===== src/rtl/edge_det_pkg.sv =====
// Shared types and constants for the multi-channel edge detector.
package edge_det_pkg;

  // Per-channel edge selection, two bits per channel on the top-level bus.
  typedef logic [1:0] edge_mode_t;

  localparam edge_mode_t MODE_OFF  = 2'b00;
  localparam edge_mode_t MODE_RISE = 2'b01;
  localparam edge_mode_t MODE_FALL = 2'b10;
  localparam edge_mode_t MODE_BOTH = 2'b11;

endpackage


===== src/rtl/edge_filter_ch.sv =====
// One channel: synchroniser chain, consecutive-sample debounce filter,
// filtered level and mode-qualified edge pulse. The qualified edge is also
// exported one cycle early (hit) so the parent can update its sticky flags
// in the same cycle the registered pulse appears.
module edge_filter_ch
  import edge_det_pkg::*;
#(
  parameter int SYNC_STAGES = 2,
  parameter int FILT_LEN    = 4
) (
  input  logic       clk,
  input  logic       rst,
  input  logic       raw,
  input  edge_mode_t mode,
  output logic       hit,
  output logic       level,
  output logic       pulse
);

  localparam int CNT_W = $clog2(FILT_LEN + 1);

  logic [SYNC_STAGES-1:0] sync_p0;
  logic [CNT_W-1:0]       cnt_p1;
  logic                   s;
  logic                   toggle;

  // Decide whether a level change in the given direction is reported.
  function automatic logic qualify(input edge_mode_t m, input logic rising);
    logic q;
    case (m)
      MODE_RISE: q = rising;
      MODE_FALL: q = ~rising;
      MODE_BOTH: q = 1'b1;
      default:   q = 1'b0;
    endcase
    return q;
  endfunction

  assign s      = sync_p0[SYNC_STAGES-1];
  assign toggle = (s != level) && (cnt_p1 == CNT_W'(FILT_LEN - 1));
  // Direction of the pending toggle is the inverse of the current level.
  assign hit    = toggle && qualify(mode, ~level);

  // Stage p0: metastability synchroniser, shifts the raw pin in.
  always_ff @(posedge clk) begin
    if (rst) sync_p0 <= '0;
    else     sync_p0 <= {sync_p0[SYNC_STAGES-2:0], raw};
  end

  // Stage p1: debounce counter, filtered level and registered edge pulse.
  always_ff @(posedge clk) begin
    if (rst) begin
      cnt_p1 <= '0;
      level  <= 1'b0;
      pulse  <= 1'b0;
    end else begin
      pulse <= hit;
      if (s == level) begin
        cnt_p1 <= '0;
      end else if (toggle) begin
        level  <= ~level;
        cnt_p1 <= '0;
      end else begin
        cnt_p1 <= cnt_p1 + CNT_W'(1);
      end
    end
  end

endmodule


===== src/rtl/edge_detector_multi.sv =====
// Multi-channel edge detector: per-channel filter instances plus the sticky
// pending/overrun flags and the registered any-pending summary.
module edge_detector_multi
  import edge_det_pkg::*;
#(
  parameter int CH          = 8,
  parameter int SYNC_STAGES = 2,
  parameter int FILT_LEN    = 4
) (
  input  logic            clk,
  input  logic            rst,
  input  logic [CH-1:0]   i_signal,
  input  logic [2*CH-1:0] i_mode,
  input  logic [CH-1:0]   i_clear,
  output logic [CH-1:0]   o_level,
  output logic [CH-1:0]   o_edge,
  output logic [CH-1:0]   o_pending,
  output logic [CH-1:0]   o_overrun,
  output logic            o_any
);

  logic [CH-1:0] hit;

  for (genvar k = 0; k < CH; k++) begin : g_ch
    edge_filter_ch #(
      .SYNC_STAGES(SYNC_STAGES),
      .FILT_LEN   (FILT_LEN)
    ) u_ch (
      .clk  (clk),
      .rst  (rst),
      .raw  (i_signal[k]),
      .mode (edge_mode_t'(i_mode[2*k +: 2])),
      .hit  (hit[k]),
      .level(o_level[k]),
      .pulse(o_edge[k])
    );
  end

  // Stage p2: sticky flags; a new edge beats a simultaneous clear for pending,
  // while a clear always wins for overrun.
  always_ff @(posedge clk) begin
    if (rst) begin
      o_pending <= '0;
      o_overrun <= '0;
    end else begin
      o_pending <= hit | (o_pending & ~i_clear);
      o_overrun <= (hit & o_pending & ~i_clear) | (o_overrun & ~i_clear);
    end
  end

  // Stage p3: registered summary, one cycle behind the pending flags.
  always_ff @(posedge clk) begin
    if (rst) o_any <= 1'b0;
    else     o_any <= |o_pending;
  end

endmodule


===== config.mk =====
export PLATFORM = ihp-sg13g2
export DESIGN_NAME = edge_detector_multi
export DESIGN_NICKNAME = d
export VERILOG_FILES = /design/src/rtl/edge_det_pkg.sv /design/src/rtl/edge_filter_ch.sv /design/src/rtl/edge_detector_multi.sv
export SDC_FILE = /design/constraint.sdc
export NUM_CORES = 1
export LEC_CHECK = 0
export BUFFER_PORTS_ARGS = -buffer_cell sg13g2_buf_2
export CORE_UTILIZATION = 49
export DETAILED_ROUTE_END_ITERATION = 10
export GPL_ROUTABILITY_DRIVEN = 0
export PLACE_DENSITY = 0.81
export SLEW_MARGIN = 20
export SYNTH_ARGS = -nofsm -noshare
export SYNTH_HDL_FRONTEND = slang
export SYNTH_SLANG_ARGS = --single-unit

===== constraint.sdc =====
create_clock -name clk -period 0.8 [get_ports clk]
set_input_delay 0 -clock clk [delete_from_list [all_inputs] [get_ports clk]]
set_output_delay 0 -clock clk [all_outputs]
set_load 0.1 [all_outputs]

==> results of run 1 <==
[repair_timing]
item | 4_1_cts | 5_1_grt
hold buffers | 37 | 0
gates cloned | 0 | 0
gates resized for setup | 11 | 22
setup endpoints to repair | 9 | 33
setup buffers | 0 | 1
hold endpoints to repair | 42 | 0
pin swaps | 0 | 11
[worst min path at each step]
stage	startpoint	end	slack [ns]	cells after the start
after global placement	i_signal[4]	g_ch[4].u_ch.sync_p0[0]$_SDFF_PP0_	0.15	2
after CTS	rst	o_overrun[1]$_SDFF_PP0_	0.006	5
final	rst	o_overrun[1]$_SDFF_PP0_	0.02	5
after global routing	rst	o_overrun[1]$_SDFF_PP0_	0.02	5
after floorplan	i_signal[0]	g_ch[0].u_ch.sync_p0[0]$_SDFF_PP0_	0.09	1
after detailed placement	i_signal[7]	g_ch[7].u_ch.sync_p0[0]$_SDFF_PP0_	0.15	2
[layer usage]
metal / part of all wire [%] / wire (um)
Metal3: 40 / 3750
Metal4: 0.86 / 80
Metal5: 0 / 0
Metal2: 59 / 5500
[synth_stat cells, drive strengths merged]
master   n
nor2b   24
nor4     2
nor2    40
o21ai   16
tiehi    1
dfrbpq  73
xor2     8
nand2   32
mux2    16
nand3    8
nand3b   8
nand2b  16
buf     20
xnor2    8
a21oi    1
[flip-flops by register name (all words and copies together), names as in the netlist]
signal and flops:
g_ch.u_ch.level 8, o_overrun 8, o_pending 8, g_ch.u_ch.pulse 8, o_any 1, g_ch.u_ch.sync_p0 16
g_ch.u_ch.cnt_p1 24
[per-stage QoR]
step           hold WS, ns  instances  power, mW  instance area, sq um
2_1_floorplan       0.0897        345       5.18                  6160
3_3_place_gp         0.153        402       5.26                  6670
3_5_place_dp         0.155        402       5.26                  6670
4_1_cts            0.00626        469       7.98                  7810
5_1_grt             0.0219        470       8.18                  7910
6_report            0.0190        470       7.94                  7910
[kinds of logic after synthesis]
family / Yosys count
flip-flops: 73
other: 1
XOR/XNOR: 16
AO/OA/AOI/OAI: 17
AND/OR/NAND/NOR: 130
multiplexers: 16
buffers and inverters: 20
[power by group]
part	internal [mW]	switching, mW
sequential	4.99	0.0170
clock	1.62	0.989
combinational	0.200	0.128
[cells in the final DEF (no fill, tap or decap), drive strengths merged]
master / netlist / routed
inv: 0 / 7
dfrbpq: 73 / 73
nand2: 32 / 32
o21ai: 16 / 16
tiehi: 1 / 73
nor4: 2 / 2
dlygate4sd2: 0 / 1
nor2: 40 / 40
nand3: 8 / 8
nand3b: 8 / 8
dlygate4sd3: 0 / 36
xnor2: 8 / 8
a21oi: 1 / 1
buf: 20 / 101
nor2b: 24 / 24
mux2: 16 / 16
xor2: 8 / 8
nand2b: 16 / 16
[layout make-up]
| type | count | area share [%] |
|---|---|---|
| flip-flops and latches | 73 | 45.6 |
| clock inverters | 7 | 0.482 |
| multi-input cells | 179 | 23.6 |
| clock buffers | 23 | 5.50 |
| repair buffers | 115 | 18.1 |
| tie cells | 73 | 6.70 |
==> metrics.md, run 1 <==
| Metric | Value |
|---|---|
| Max cap viols | 0 |
| Cts bufs inserted | 17 |
| Final Hold Fails | 0 |
| Clock transition at the registers of the reported paths | 0.03 ns |
| Reg2reg end | o_overrun[6]$_SDFF_PP0_ |
| CTS max path bufs | 2 |
| Well Taps | 0 |
| Post-Syn Area | 5620 sq um |
| Status | finished with violations |
| Number of routed nets with antenna violations | 0 |
| Grt Metal2 use | 17.8% |
| Initial DRC count | 117 |
| Global-route wire length before repair | 14.7 mm |
| Chip height | 142 um |
| Register area | 3610 sq um |
| Total gr overflow | 0 |
| # IOs | 67 |
| WP depth | 1 |
| Max-fanout violation count | 1 |
| Worst-skew pair later-pin latency | 0.33 ns |
| FP Rows | 27 |
| Initial core utilization | 51.7% |
| Final Core Density | 72.8% |
| Syn Inst Count | 273 |
| Vias | 2177 |
| Worst Tran Pin Value | 0.223 ns |
| Worst R2R Setup Slack | 0.06 ns |
| Via density | 4.63 |
| Worst setup path start | o_pending[1]$_SDFF_PP0_ |
| Compound-Gate Fraction of Synth Area | 2.74% |
| Syn avg cell area | 20.6 sq um |
| Multi-input logic area | 1870 sq um |
| WS Path Type | reg -> out |
| Worst VDD drop | 16.3 mV |
| DIE AREA | 20200 sq um |
| Critical Path AT | 0.75 ns |
| Total track usage | 6.68% |
| Failing checks | fanout limit |
| Core area | 10900 sq um |
| Vias in the first global route | 2349 |
| Worst Setup Start Kind | flop |
| Metal3 usage | 9.88% |
| Reg-to-reg critical path startpoint | g_ch[6].u_ch.cnt_p1[0]$_SDFF_PP0_ |
| Sink Count | 73 |
| Share of the yosys chip area belonging to registers | 63.6% |
| Simple-gate share of the synthesized area | 21.1% |
| #FFs+latches synth | 73 |
| Multiplexer share of the synthesized area | 5.20% |
| Final min period | 0.754 ns |
| DRC violations left | 0 |
| Pre-CTS WS | 0.0518 ns |
| Top cell type's share of synthesized area | 63.6% |
| Slew Limit Fails | 0 |
| Area leader, netlist | dfrbpq_1 |
| Post-synthesis xor/xnor area fraction | 4.13% |
| RSZ-0062 raised after global routing | no |
| Final setup margin | 0.0465 ns |
| Crit path buf inv count | 1 |
| CP required | 0.80 ns |
| Max-Slew Margin vs Limit | 91.1% |
| H-tree Lvls | 4 |
| Final net count | 493 |
| Fillers | 454 |
| F_max | 1.33 GHz |
| WL/cell | 19.9 um |
| Final Cycle Share | 94.2% |
| Setup TNS | 0 ns |
| Final setup fails | 0 |
| Crit path max fanout | 4 |
| CTS tree | done |
| Main combinational cell family by area after synthesis | simple AND/OR/NAND/NOR gates |
| Metal4 usage | 0% |
| GRT busiest layer | Metal2 |
| Critical path capture point type | output port |
| Power per Cell Area | 1000 nW/um^2 |
| Clk_skew | 0.00430 ns |
| Antenna diodes | 0 |
| Hold crit path type | in -> reg |
| Root Driver | buf_4 |
| Ys Warns | 1 |
| Static Leak | 249 nW |
| Distinct cells, synth | 20 |
| Delay-heaviest family, CP | buffers and inverters |
| Layout cell share with drive strength beyond 1 | 27.0% |
| Top cells by area, synth | dfrbpq_1 64%, mux2_1 4.8%, nor2_1 4.5%, nand2_1 4.1%, nand2b_2 4.1% |
| Layout area overhead | 40.8% |
| Worst stage delay on the critical path | 0.22 ns |
| Setup crit end | o_pending[1] |
| IO Port Bufs | 66 |
| Die width | 142 um |
| DRT Wirelength | 9.33 mm |
| Initial antenna violation count | 0 |
| HPWL Detailed | 6.77 mm |
| Cell count of the worst reg-to-reg path | 3 |
| Pre-Repair DR Iteration Count | 4 |
| Largest net degree at the start of global routing | 17 |
| Worst path cell trace | buf_2 |
| Slowest-stage cell, CP | buf_2 |
Power figures use the tool's default switching activity.
==> inputs of run 2 (changes only) <==
--- a/config.mk
+++ b/config.mk
@@ -5,6 +5,7 @@
 export SDC_FILE = /design/constraint.sdc
 export NUM_CORES = 1
 export LEC_CHECK = 0
+export ABC_AREA = 1
 export BUFFER_PORTS_ARGS = -buffer_cell sg13g2_buf_2
 export CORE_UTILIZATION = 49
 export DETAILED_ROUTE_END_ITERATION = 10
==> run 2 against run 1 <==
  * The run still ends with fanout limit unresolved
  * Synthesized cell count grew 17%
  * Global-route usage up 0.28 points
  * Flip-flop and latch count did not move
  * Critical endpoint is now o_pending[4]
  * Highest routed layer unchanged
  * Count of clock-buffer cells in the layout grew 2
  * Worst setup slack improved by 0.0024 ns
  * Design area is 0.44% lower
  * Hold slack better by 0.17 ns
  * Largest cell class unchanged
==> metrics.md, run 2 <==
| Metric | Value |
|---|---|
| Status | finished with violations |
| Failing checks | fanout limit |
| Metal2 Wirelength | 5.68 mm (+3.4%) |
| Initial antenna violation count | 0 (unchanged) |
| Worst-skew pair later-pin latency | 0.33 ns (about the same) |
| Total track usage | 6.96% (+0.28 points) |
| Metal4 Wirelength | 196 um (+150%) |
| Initial core utilization | 50.2% (-1.4 points) |
| F_max | 1.33 GHz (+0.32%) |
| Slew Limit Fails | 0 (unchanged) |
| Sw Share | 14.4% (+0.097 points) |
| Max-Slew Margin vs Limit | 91.1% (about the same) |
| WL/cell | 19.2 um (-3.4%) |
| Initial DRC count | 143 (+22%) |
| Area leader, netlist | dfrbpq_1 |
| Layout area overhead | 37.8% |
| Total gr overflow | 0 (unchanged) |
| Top-count cell post-synth | dfrbpq_1 |
| Global-route wire length before repair | 15.6 mm (+6.0%) |
| Top cells by area, synth | dfrbpq_1 63%, nand2_1 4.3%, inv_1 3.7%, nor2_1 3.7%, o21ai_1 3.5% |
| Vias in the first global route | 2500 (+6.4%) |
| Commonest non-fill, non-tap cell in the layout | tiehi |
| Crit path max fanout | 3 (-1) |
| Largest net degree at the start of global routing | 17 (unchanged) |
| Die width | 143 um (+0.64%) |
| Main combinational cell family by area after synthesis | simple AND/OR/NAND/NOR gates |
| Register area | 3600 sq um (-0.25%) |
| Clk_skew | 0.00402 ns (-0.000277 ns) |
| Root Driver | buf_4 |
| Most frequent cells in the layout | 73 x tiehi, 59 x dfrbpq_1, 53 x buf_2, 46 x inv_1 |
| Post-Syn Area | 5720 sq um (+1.7%) |
| Well Taps | 0 (unchanged) |
| Critical Path AT | 0.75 ns (about the same) |
| Cts bufs inserted | 17 (unchanged) |
| Antenna diodes | 0 (unchanged) |
| Share of total power in combinational logic | 4.0% (about the same) |
| Internal power | 6.81 mW (about the same) |
| Hold crit path type | in -> reg |
| Synth top cells by count | 73 x dfrbpq_1, 39 x inv_1, 34 x nand2_1 |
| FP Rows | 28 (+3.7%) |
| Metal3 WL | 3.94 mm (+5.0%) |
| Sink Count | 73 (unchanged) |
| Core area | 11400 sq um (+4.6%) |
| Max layer used | Metal4 |
| Compound-Gate Fraction of Synth Area | 5.43% (+2.7 points) |
| Fillers | 523 (+15%) |
| Final setup fails | 0 (unchanged) |
| H-tree Lvls | 4 (unchanged) |
| Chip height | 143 um (+0.64%) |
| Top reg by flops | g_ch.u_ch.cnt_p1 |
| Syn avg cell area | 17.9 sq um (-13%) |
| Final Cycle Share | 93.9% (-0.30 points) |
| Pre-CTS WS | 0.0740 ns (+0.0222 ns) |
| Max-fanout violation count | 1 (unchanged) |
| Main flop type after synthesis | dfrbpq_1 |
| NetSw | 1.14 mW (+0.81%) |
| Final net count | 533 (+8.1%) |
| Static Leak | 277 nW (+11%) |
| Max cap viols | 0 (unchanged) |
| Crit path buf inv count | 1 (unchanged) |
| Clock transition at the registers of the reported paths | 0.03 ns (about the same) |
| Final min period | 0.751 ns (-0.00242 ns) |
| Vias | 2375 (+9.1%) |
| CTS tree | done |
| Ys Warns | 1 (unchanged) |
| DRT Wirelength | 9.82 mm (+5.3%) |
| Fin area | 7880 sq um (-0.44%) |
| Distinct cells, synth | 23 (+15%) |
| DRC violations left | 0 (unchanged) |
| Via density | 4.64 (+0.15%) |
| Sequential Power Share | 62.9% (-0.2 points) |
| Post-synthesis xor/xnor area fraction | 1.52% (-2.6 points) |
| Worst stage delay on the critical path | 0.22 ns (about the same) |
| Clock group share of total power | 33.1% (+0.3 points) |
| Total Power | 7.95 mW (+0.13%) |
| #FFs+latches synth | 73 (unchanged) |
| # IOs | 67 (unchanged) |
| Worst Setup Start Kind | flop |
| Power per Cell Area | 1010 nW/um^2 (+0.57%) |
| Multiplexer share of the synthesized area | 0% (-5.2 points) |
| Final setup margin | 0.0489 ns (+0.00242 ns) |
| CTS max path bufs | 2 (unchanged) |
| Worst VDD drop | 7.80 mV (-52%) |
| Worst Tran Pin Value | 0.223 ns (+0.000441 ns) |
| Top cell type's share of synthesized area | 62.6% (-1.1 points) |
| Post-CTS setup repair buffer count | 0 (unchanged) |
| Placed inst area | 6690 sq um (+0.38%) |
| Number of routed nets with antenna violations | 0 (unchanged) |
| IO Port Bufs | 66 (unchanged) |
| Critical path capture point type | output port |
| Delay-heaviest family, CP | buffers and inverters |
| Slowest-stage cell, CP | buf_2 |
| Layout cell share with drive strength beyond 1 | 25.2% (-1.8 points) |
| WS Path Type | reg -> out |
| CP required | 0.80 ns (about the same) |
| Regs by FF count | g_ch.u_ch.cnt_p1: 24 flops, g_ch.u_ch.sync_p0: 16 flops |
| Multi-input logic area | 1670 sq um (-11%) |
| Max reg flops | 24 (unchanged) |
| DIE AREA | 20500 sq um (+1.3%) |
| Simple-gate share of the synthesized area | 22.2% (+1.1 points) |
| Pre-Repair DR Iteration Count | 4 (unchanged) |
| Syn Inst Count | 320 (+17%) |
| HPWL Detailed | 7.24 mm (+7.1%) |
| Worst path cell trace | buf_2 |
| Share of the yosys chip area belonging to registers | 62.6% (-1.1 points) |
| Setup TNS | 0 ns (unchanged) |
| Final Hold Fails | 0 (unchanged) |
[run 2: final timing paths]
path | startpoint | end | slack (ns) | cells past startpoint
max | o_pending[4]$_SDFF_PP0_ | o_pending[4] | 0.05 | 1
min | i_signal[6] | g_ch[6].u_ch.sync_p0[0]$_SDFF_PP0_ | 0.19 | 3
max reg2reg | g_ch[0].u_ch.level$_SDFFE_PP0P_ | o_pending[0]$_SDFF_PP0_ | 0.05 | 3
min reg2reg | g_ch[7].u_ch.sync_p0[0]$_SDFF_PP0_ | g_ch[7].u_ch.sync_p0[1]$_SDFF_PP0_ | 0.25 | 1
[run 2: worst reg2reg max path, delay by kind of cell (launching register included)]
kind             cells  stage delay [ns]
AO/OA/AOI/OAI        2             0.28
flip-flops           1             0.23
AND/OR/NAND/NOR      1             0.10
[run 2: cell families (layout without fill, tap and decap cells)]
group	after synthesis	count (layout)
flops	73	73
other cells	1	73
xor+xnor	6	6
simple gates	146	146
buf+inv	61	181
compound gates	33	33
[run 2: cell type report]
class | instances | share of cell area, %
Clock buffer | 25 | 5.71
Clock inverter | 7 | 0.484
Inverter | 40 | 2.92
Multi-Input combinational cell | 185 | 21.2
Sequential cell | 73 | 45.7
Tie cell | 73 | 6.73
Timing Repair Buffer | 109 | 17.3
[run 2: through the flow]
stage	utilization (%)	hold WS, ns	std cells
4_1_cts	68.2	0.178	512
3_3_place_gp	58.8	0.153	447
6_report	69.2	0.193	512
3_5_place_dp	58.8	0.155	447
5_1_grt	69.2	0.171	512
2_1_floorplan	-	0.0884	392
[run 2: power by group through the flow]
stage	sequential, mW	combinational (mW)	clock [mW]
after global placement	5.05	0.201	0
final	5.00	0.314	2.63
after detailed placement	5.05	0.205	0
after CTS	5.00	0.304	2.69
after floorplan	5.05	0.143	0
after global routing	5.00	0.349	2.85
[run 2: repair_timing]
action | in CTS | in global routing
pin swaps | 0 | 2
endpoints found under the setup margin | 8 | 21
cloned | 0 | 0
hold buffers | 33 | 0
endpoints found under the hold margin | 42 | 0
resized for setup | 8 | 21
[run 2: metal layers]
layer   global-route usage, %  vias up
Metal3                   10.4       47
Metal4                      0        0
Metal2                   18.4      972
Metal1                      -     1356
Metal5                      0        -
==> inputs of run 3 (changes only) <==
--- a/config.mk
+++ b/config.mk
@@ -11,6 +11,7 @@
 export DETAILED_ROUTE_END_ITERATION = 10
 export GPL_ROUTABILITY_DRIVEN = 0
 export PLACE_DENSITY = 0.81
+export SETUP_SLACK_MARGIN = 0.3
 export SLEW_MARGIN = 20
 export SYNTH_ARGS = -nofsm -noshare
 export SYNTH_HDL_FRONTEND = slang
==> run 3 against run 2 <==
  * The run ends with hold timing, fanout limit, setup timing unresolved
  * Design area is 15% higher
  * First-iteration DRC count stayed put
  * Utilization grew 10 points
  * Clock power barely moved
  * Final cell count increased by 7.6%
  * Power down 0.23%
  * Count of clock-buffer cells in the layout decreased by 1
  * Register-to-register slack got worse by 0.07 ns
  * Die area unchanged
  * Sequential power barely moved
  * Combinational power down 2%
  * Critical endpoint is now o_pending[0]$_SDFF_PP0_
==> metrics.md, run 3 (synthesis gave the netlist of run 2 again) <==
| Metric | Value |
|---|---|
| Layout area overhead | 58.6% |
| Cell count of the worst reg-to-reg path | 3 (unchanged) |
| Worst Tran Pin Value | 0.190 ns (-0.0334 ns) |
| CTS max path bufs | 2 (unchanged) |
| Sink Count | 73 (unchanged) |
| Worst-skew pair later-pin latency | 0.33 ns (about the same) |
| FP Rows | 28 (unchanged) |
| Multi-input logic area | 1890 sq um (+13%) |
| DIE AREA | 20500 sq um (unchanged) |
| Initial core utilization | 50.2% (unchanged) |
| Critical path capture point type | flop |
| Reg2reg end | o_pending[0]$_SDFF_PP0_ |
| Total Power | 7.93 mW (-0.23%) |
| DRT Wirelength | 11.8 mm (+20%) |
| Vias in the first global route | 2715 (+8.6%) |
| Worst Setup Start Kind | flop |
| Max reg flops | 24 (unchanged) |
| Reg-to-reg critical path startpoint | g_ch[0].u_ch.level$_SDFFE_PP0P_ |
| Regs by FF count | g_ch.u_ch.cnt_p1: 24 flops, g_ch.u_ch.sync_p0: 16 flops |
| Critical Path AT | 1.00 ns (+0.25 ns) |
| Top reg by flops | g_ch.u_ch.cnt_p1 |
| Global-route wire length before repair | 18.0 mm (+15%) |
| CTS tree | done |
| Clk_skew | 0.00321 ns (-0.000819 ns) |
| H-tree Lvls | 4 (unchanged) |
| Worst R2R Setup Slack | -0.02 ns (-0.07 ns) |
| Well Taps | 0 (unchanged) |
| Vias | 2667 (+12%) |
| Slew Limit Fails | 0 (unchanged) |
| WS Path Type | reg -> reg |
| Antenna diodes | 0 (unchanged) |
| # IOs | 67 (unchanged) |
| Max cap viols | 0 (unchanged) |
| Core area | 11400 sq um (unchanged) |
| Final Hold Fails | 18 (+18) |
| Status | finished with violations |
| Initial antenna violation count | 0 (unchanged) |
| Fillers | 433 (-17%) |
| Final hold slack | -0.112 ns (-0.305 ns) |
| Final net count | 573 (+7.5%) |
| Crit path max fanout | 5 (+2) |
| HPWL Detailed | 7.12 mm (-1.7%) |
| Layout cell share with drive strength beyond 1 | 39.6% (+14 points) |
| Max-fanout violation count | 1 (unchanged) |
| Number of routed nets with antenna violations | 0 (unchanged) |
| Final Cycle Share | 102% (+8.4 points) |
| Power per Cell Area | 875 nW/um^2 (-13%) |
| RSZ-0062 raised after global routing | yes |
| Largest net degree at the start of global routing | 17 (unchanged) |
| Min-delay src | rst |
| Post-CTS Hold Buffers | 18 (-45%) |
| F_max | 1.22 GHz (-8.2%) |
| Most frequent cells in the layout | 73 x tiehi, 59 x buf_1, 43 x buf_2, 42 x inv_1, 41 x dfrbpq_2 |
| Final setup margin | -0.0181 ns (-0.0670 ns) |
| Cts bufs inserted | 17 (unchanged) |
| Die width | 143 um (unchanged) |
| Worst hold path stage count | 2 (-1) |
| Failing checks | hold timing, fanout limit, setup timing |
| Final min period | 0.818 ns (+0.0670 ns) |
| Commonest non-fill, non-tap cell in the layout | tiehi |
| Placed inst area | 6850 sq um (+2.4%) |
| Final setup fails | 1 (+1) |
| Static Leak | 237 nW (-15%) |
| Total gr overflow | 0 (unchanged) |
| Hold crit path type | in -> reg |
| DRC violations left | 0 (unchanged) |
| Register area | 3650 sq um (+1.4%) |
| IO Port Bufs | 66 (unchanged) |
| Worst VDD drop | 20.1 mV (+160%) |
| Fin area | 9070 sq um (+15%) |
| Root Driver | buf_4 |
| Pre-Repair DR Iteration Count | 4 (unchanged) |
| Chip height | 143 um (unchanged) |
| Clock transition at the registers of the reported paths | 0.03 ns (about the same) |
| Total track usage | 7.99% (+1.0 points) |
| Worst Hold End | g_ch[1].u_ch.sync_p0[1]$_SDFF_PP0_ |
| WL/cell | 21.4 um (+12%) |
| Max-Slew Margin vs Limit | 92.4% (+1.3 points) |
| CP required | 0.98 ns (+0.18 ns) |
| Initial DRC count | 143 (unchanged) |
| Via density | 4.84 (+4.3%) |
run 3: cell types whose count changed in the layout (fill, tap and decap cells not counted), sizes merged:
cell	previous run	this run
buf	101	155
dlygate4sd3	33	18
run 3: report_power, final:
group / switching, mW / internal [mW] / total, mW
clock network: 0.984 / 1.63 / 2.61
registers: 0.0153 / 5.00 / 5.01
logic: 0.158 / 0.149 / 0.307
total: 1.16 / 6.78 / 7.93
run 3: what timing repair did:
| item | 4_1_cts | 5_1_grt |
|---|---|---|
| gates resized for setup | 105 | 24 |
| pin swaps | 28 | 20 |
| endpoints found under the hold margin | 40 | 23 |
| setup endpoints to repair | 90 | 90 |
| setup buffers | 35 | 22 |
run 3: stage by stage:
step | utilization, % | setup slack, ns | hold WS [ns] | TNS [ns] | cells
after global placement | 60.2 | 0.0788 | 0.153 | 0 | 445
after floorplan | - | 0.0608 | 0.0884 | 0 | 392
after CTS | 77.0 | 0.0644 | -0.119 | 0 | 529
final | 79.7 | -0.0181 | -0.112 | -0.0181 | 551
after detailed placement | 60.2 | 0.0741 | 0.154 | 0 | 445
after global routing | 79.7 | -0.0665 | -0.128 | -0.104 | 551
run 3: layout make-up:
type	count	share of cell area, %
Inverter	40	2.70
Multi-Input combinational cell	185	20.9
Tie cell	73	5.84
Clock buffer	24	4.88
Sequential cell	73	40.2
Timing Repair Buffer	149	25.0
Clock inverter	7	0.420
run 3: worst max-delay path by stage:
| stage | from | endpoint | slack, ns |
|---|---|---|---|
| floorplan | o_pending[4]$_SDFF_PP0_ | o_overrun[4]$_SDFF_PP0_ | 0.06 |
| global placement | o_pending[5]$_SDFF_PP0_ | o_any$_SDFF_PP0_ | 0.08 |
| detailed placement | o_pending[5]$_SDFF_PP0_ | o_any$_SDFF_PP0_ | 0.07 |
| CTS | g_ch[4].u_ch.level$_SDFFE_PP0P_ | o_pending[4]$_SDFF_PP0_ | 0.06 |
| global route | g_ch[0].u_ch.level$_SDFFE_PP0P_ | o_pending[0]$_SDFF_PP0_ | -0.07 |
| finish | g_ch[0].u_ch.level$_SDFFE_PP0P_ | o_pending[0]$_SDFF_PP0_ | -0.02 |
run 3: metal layers:
metal	up-vias	track usage, %	wire [um]
Metal1	1435	-	-
Metal2	1166	22.6	7100
Metal3	64	10.5	4170
Metal4	2	0.342	514
Metal5	-	0	10
run 3: worst max-delay path, stage by stage (launching register included):
cell,delay (ns)
dfrbpq_2,0.21
o21ai_1,0.19
nand2_2,0.11
o21ai_1,0.16
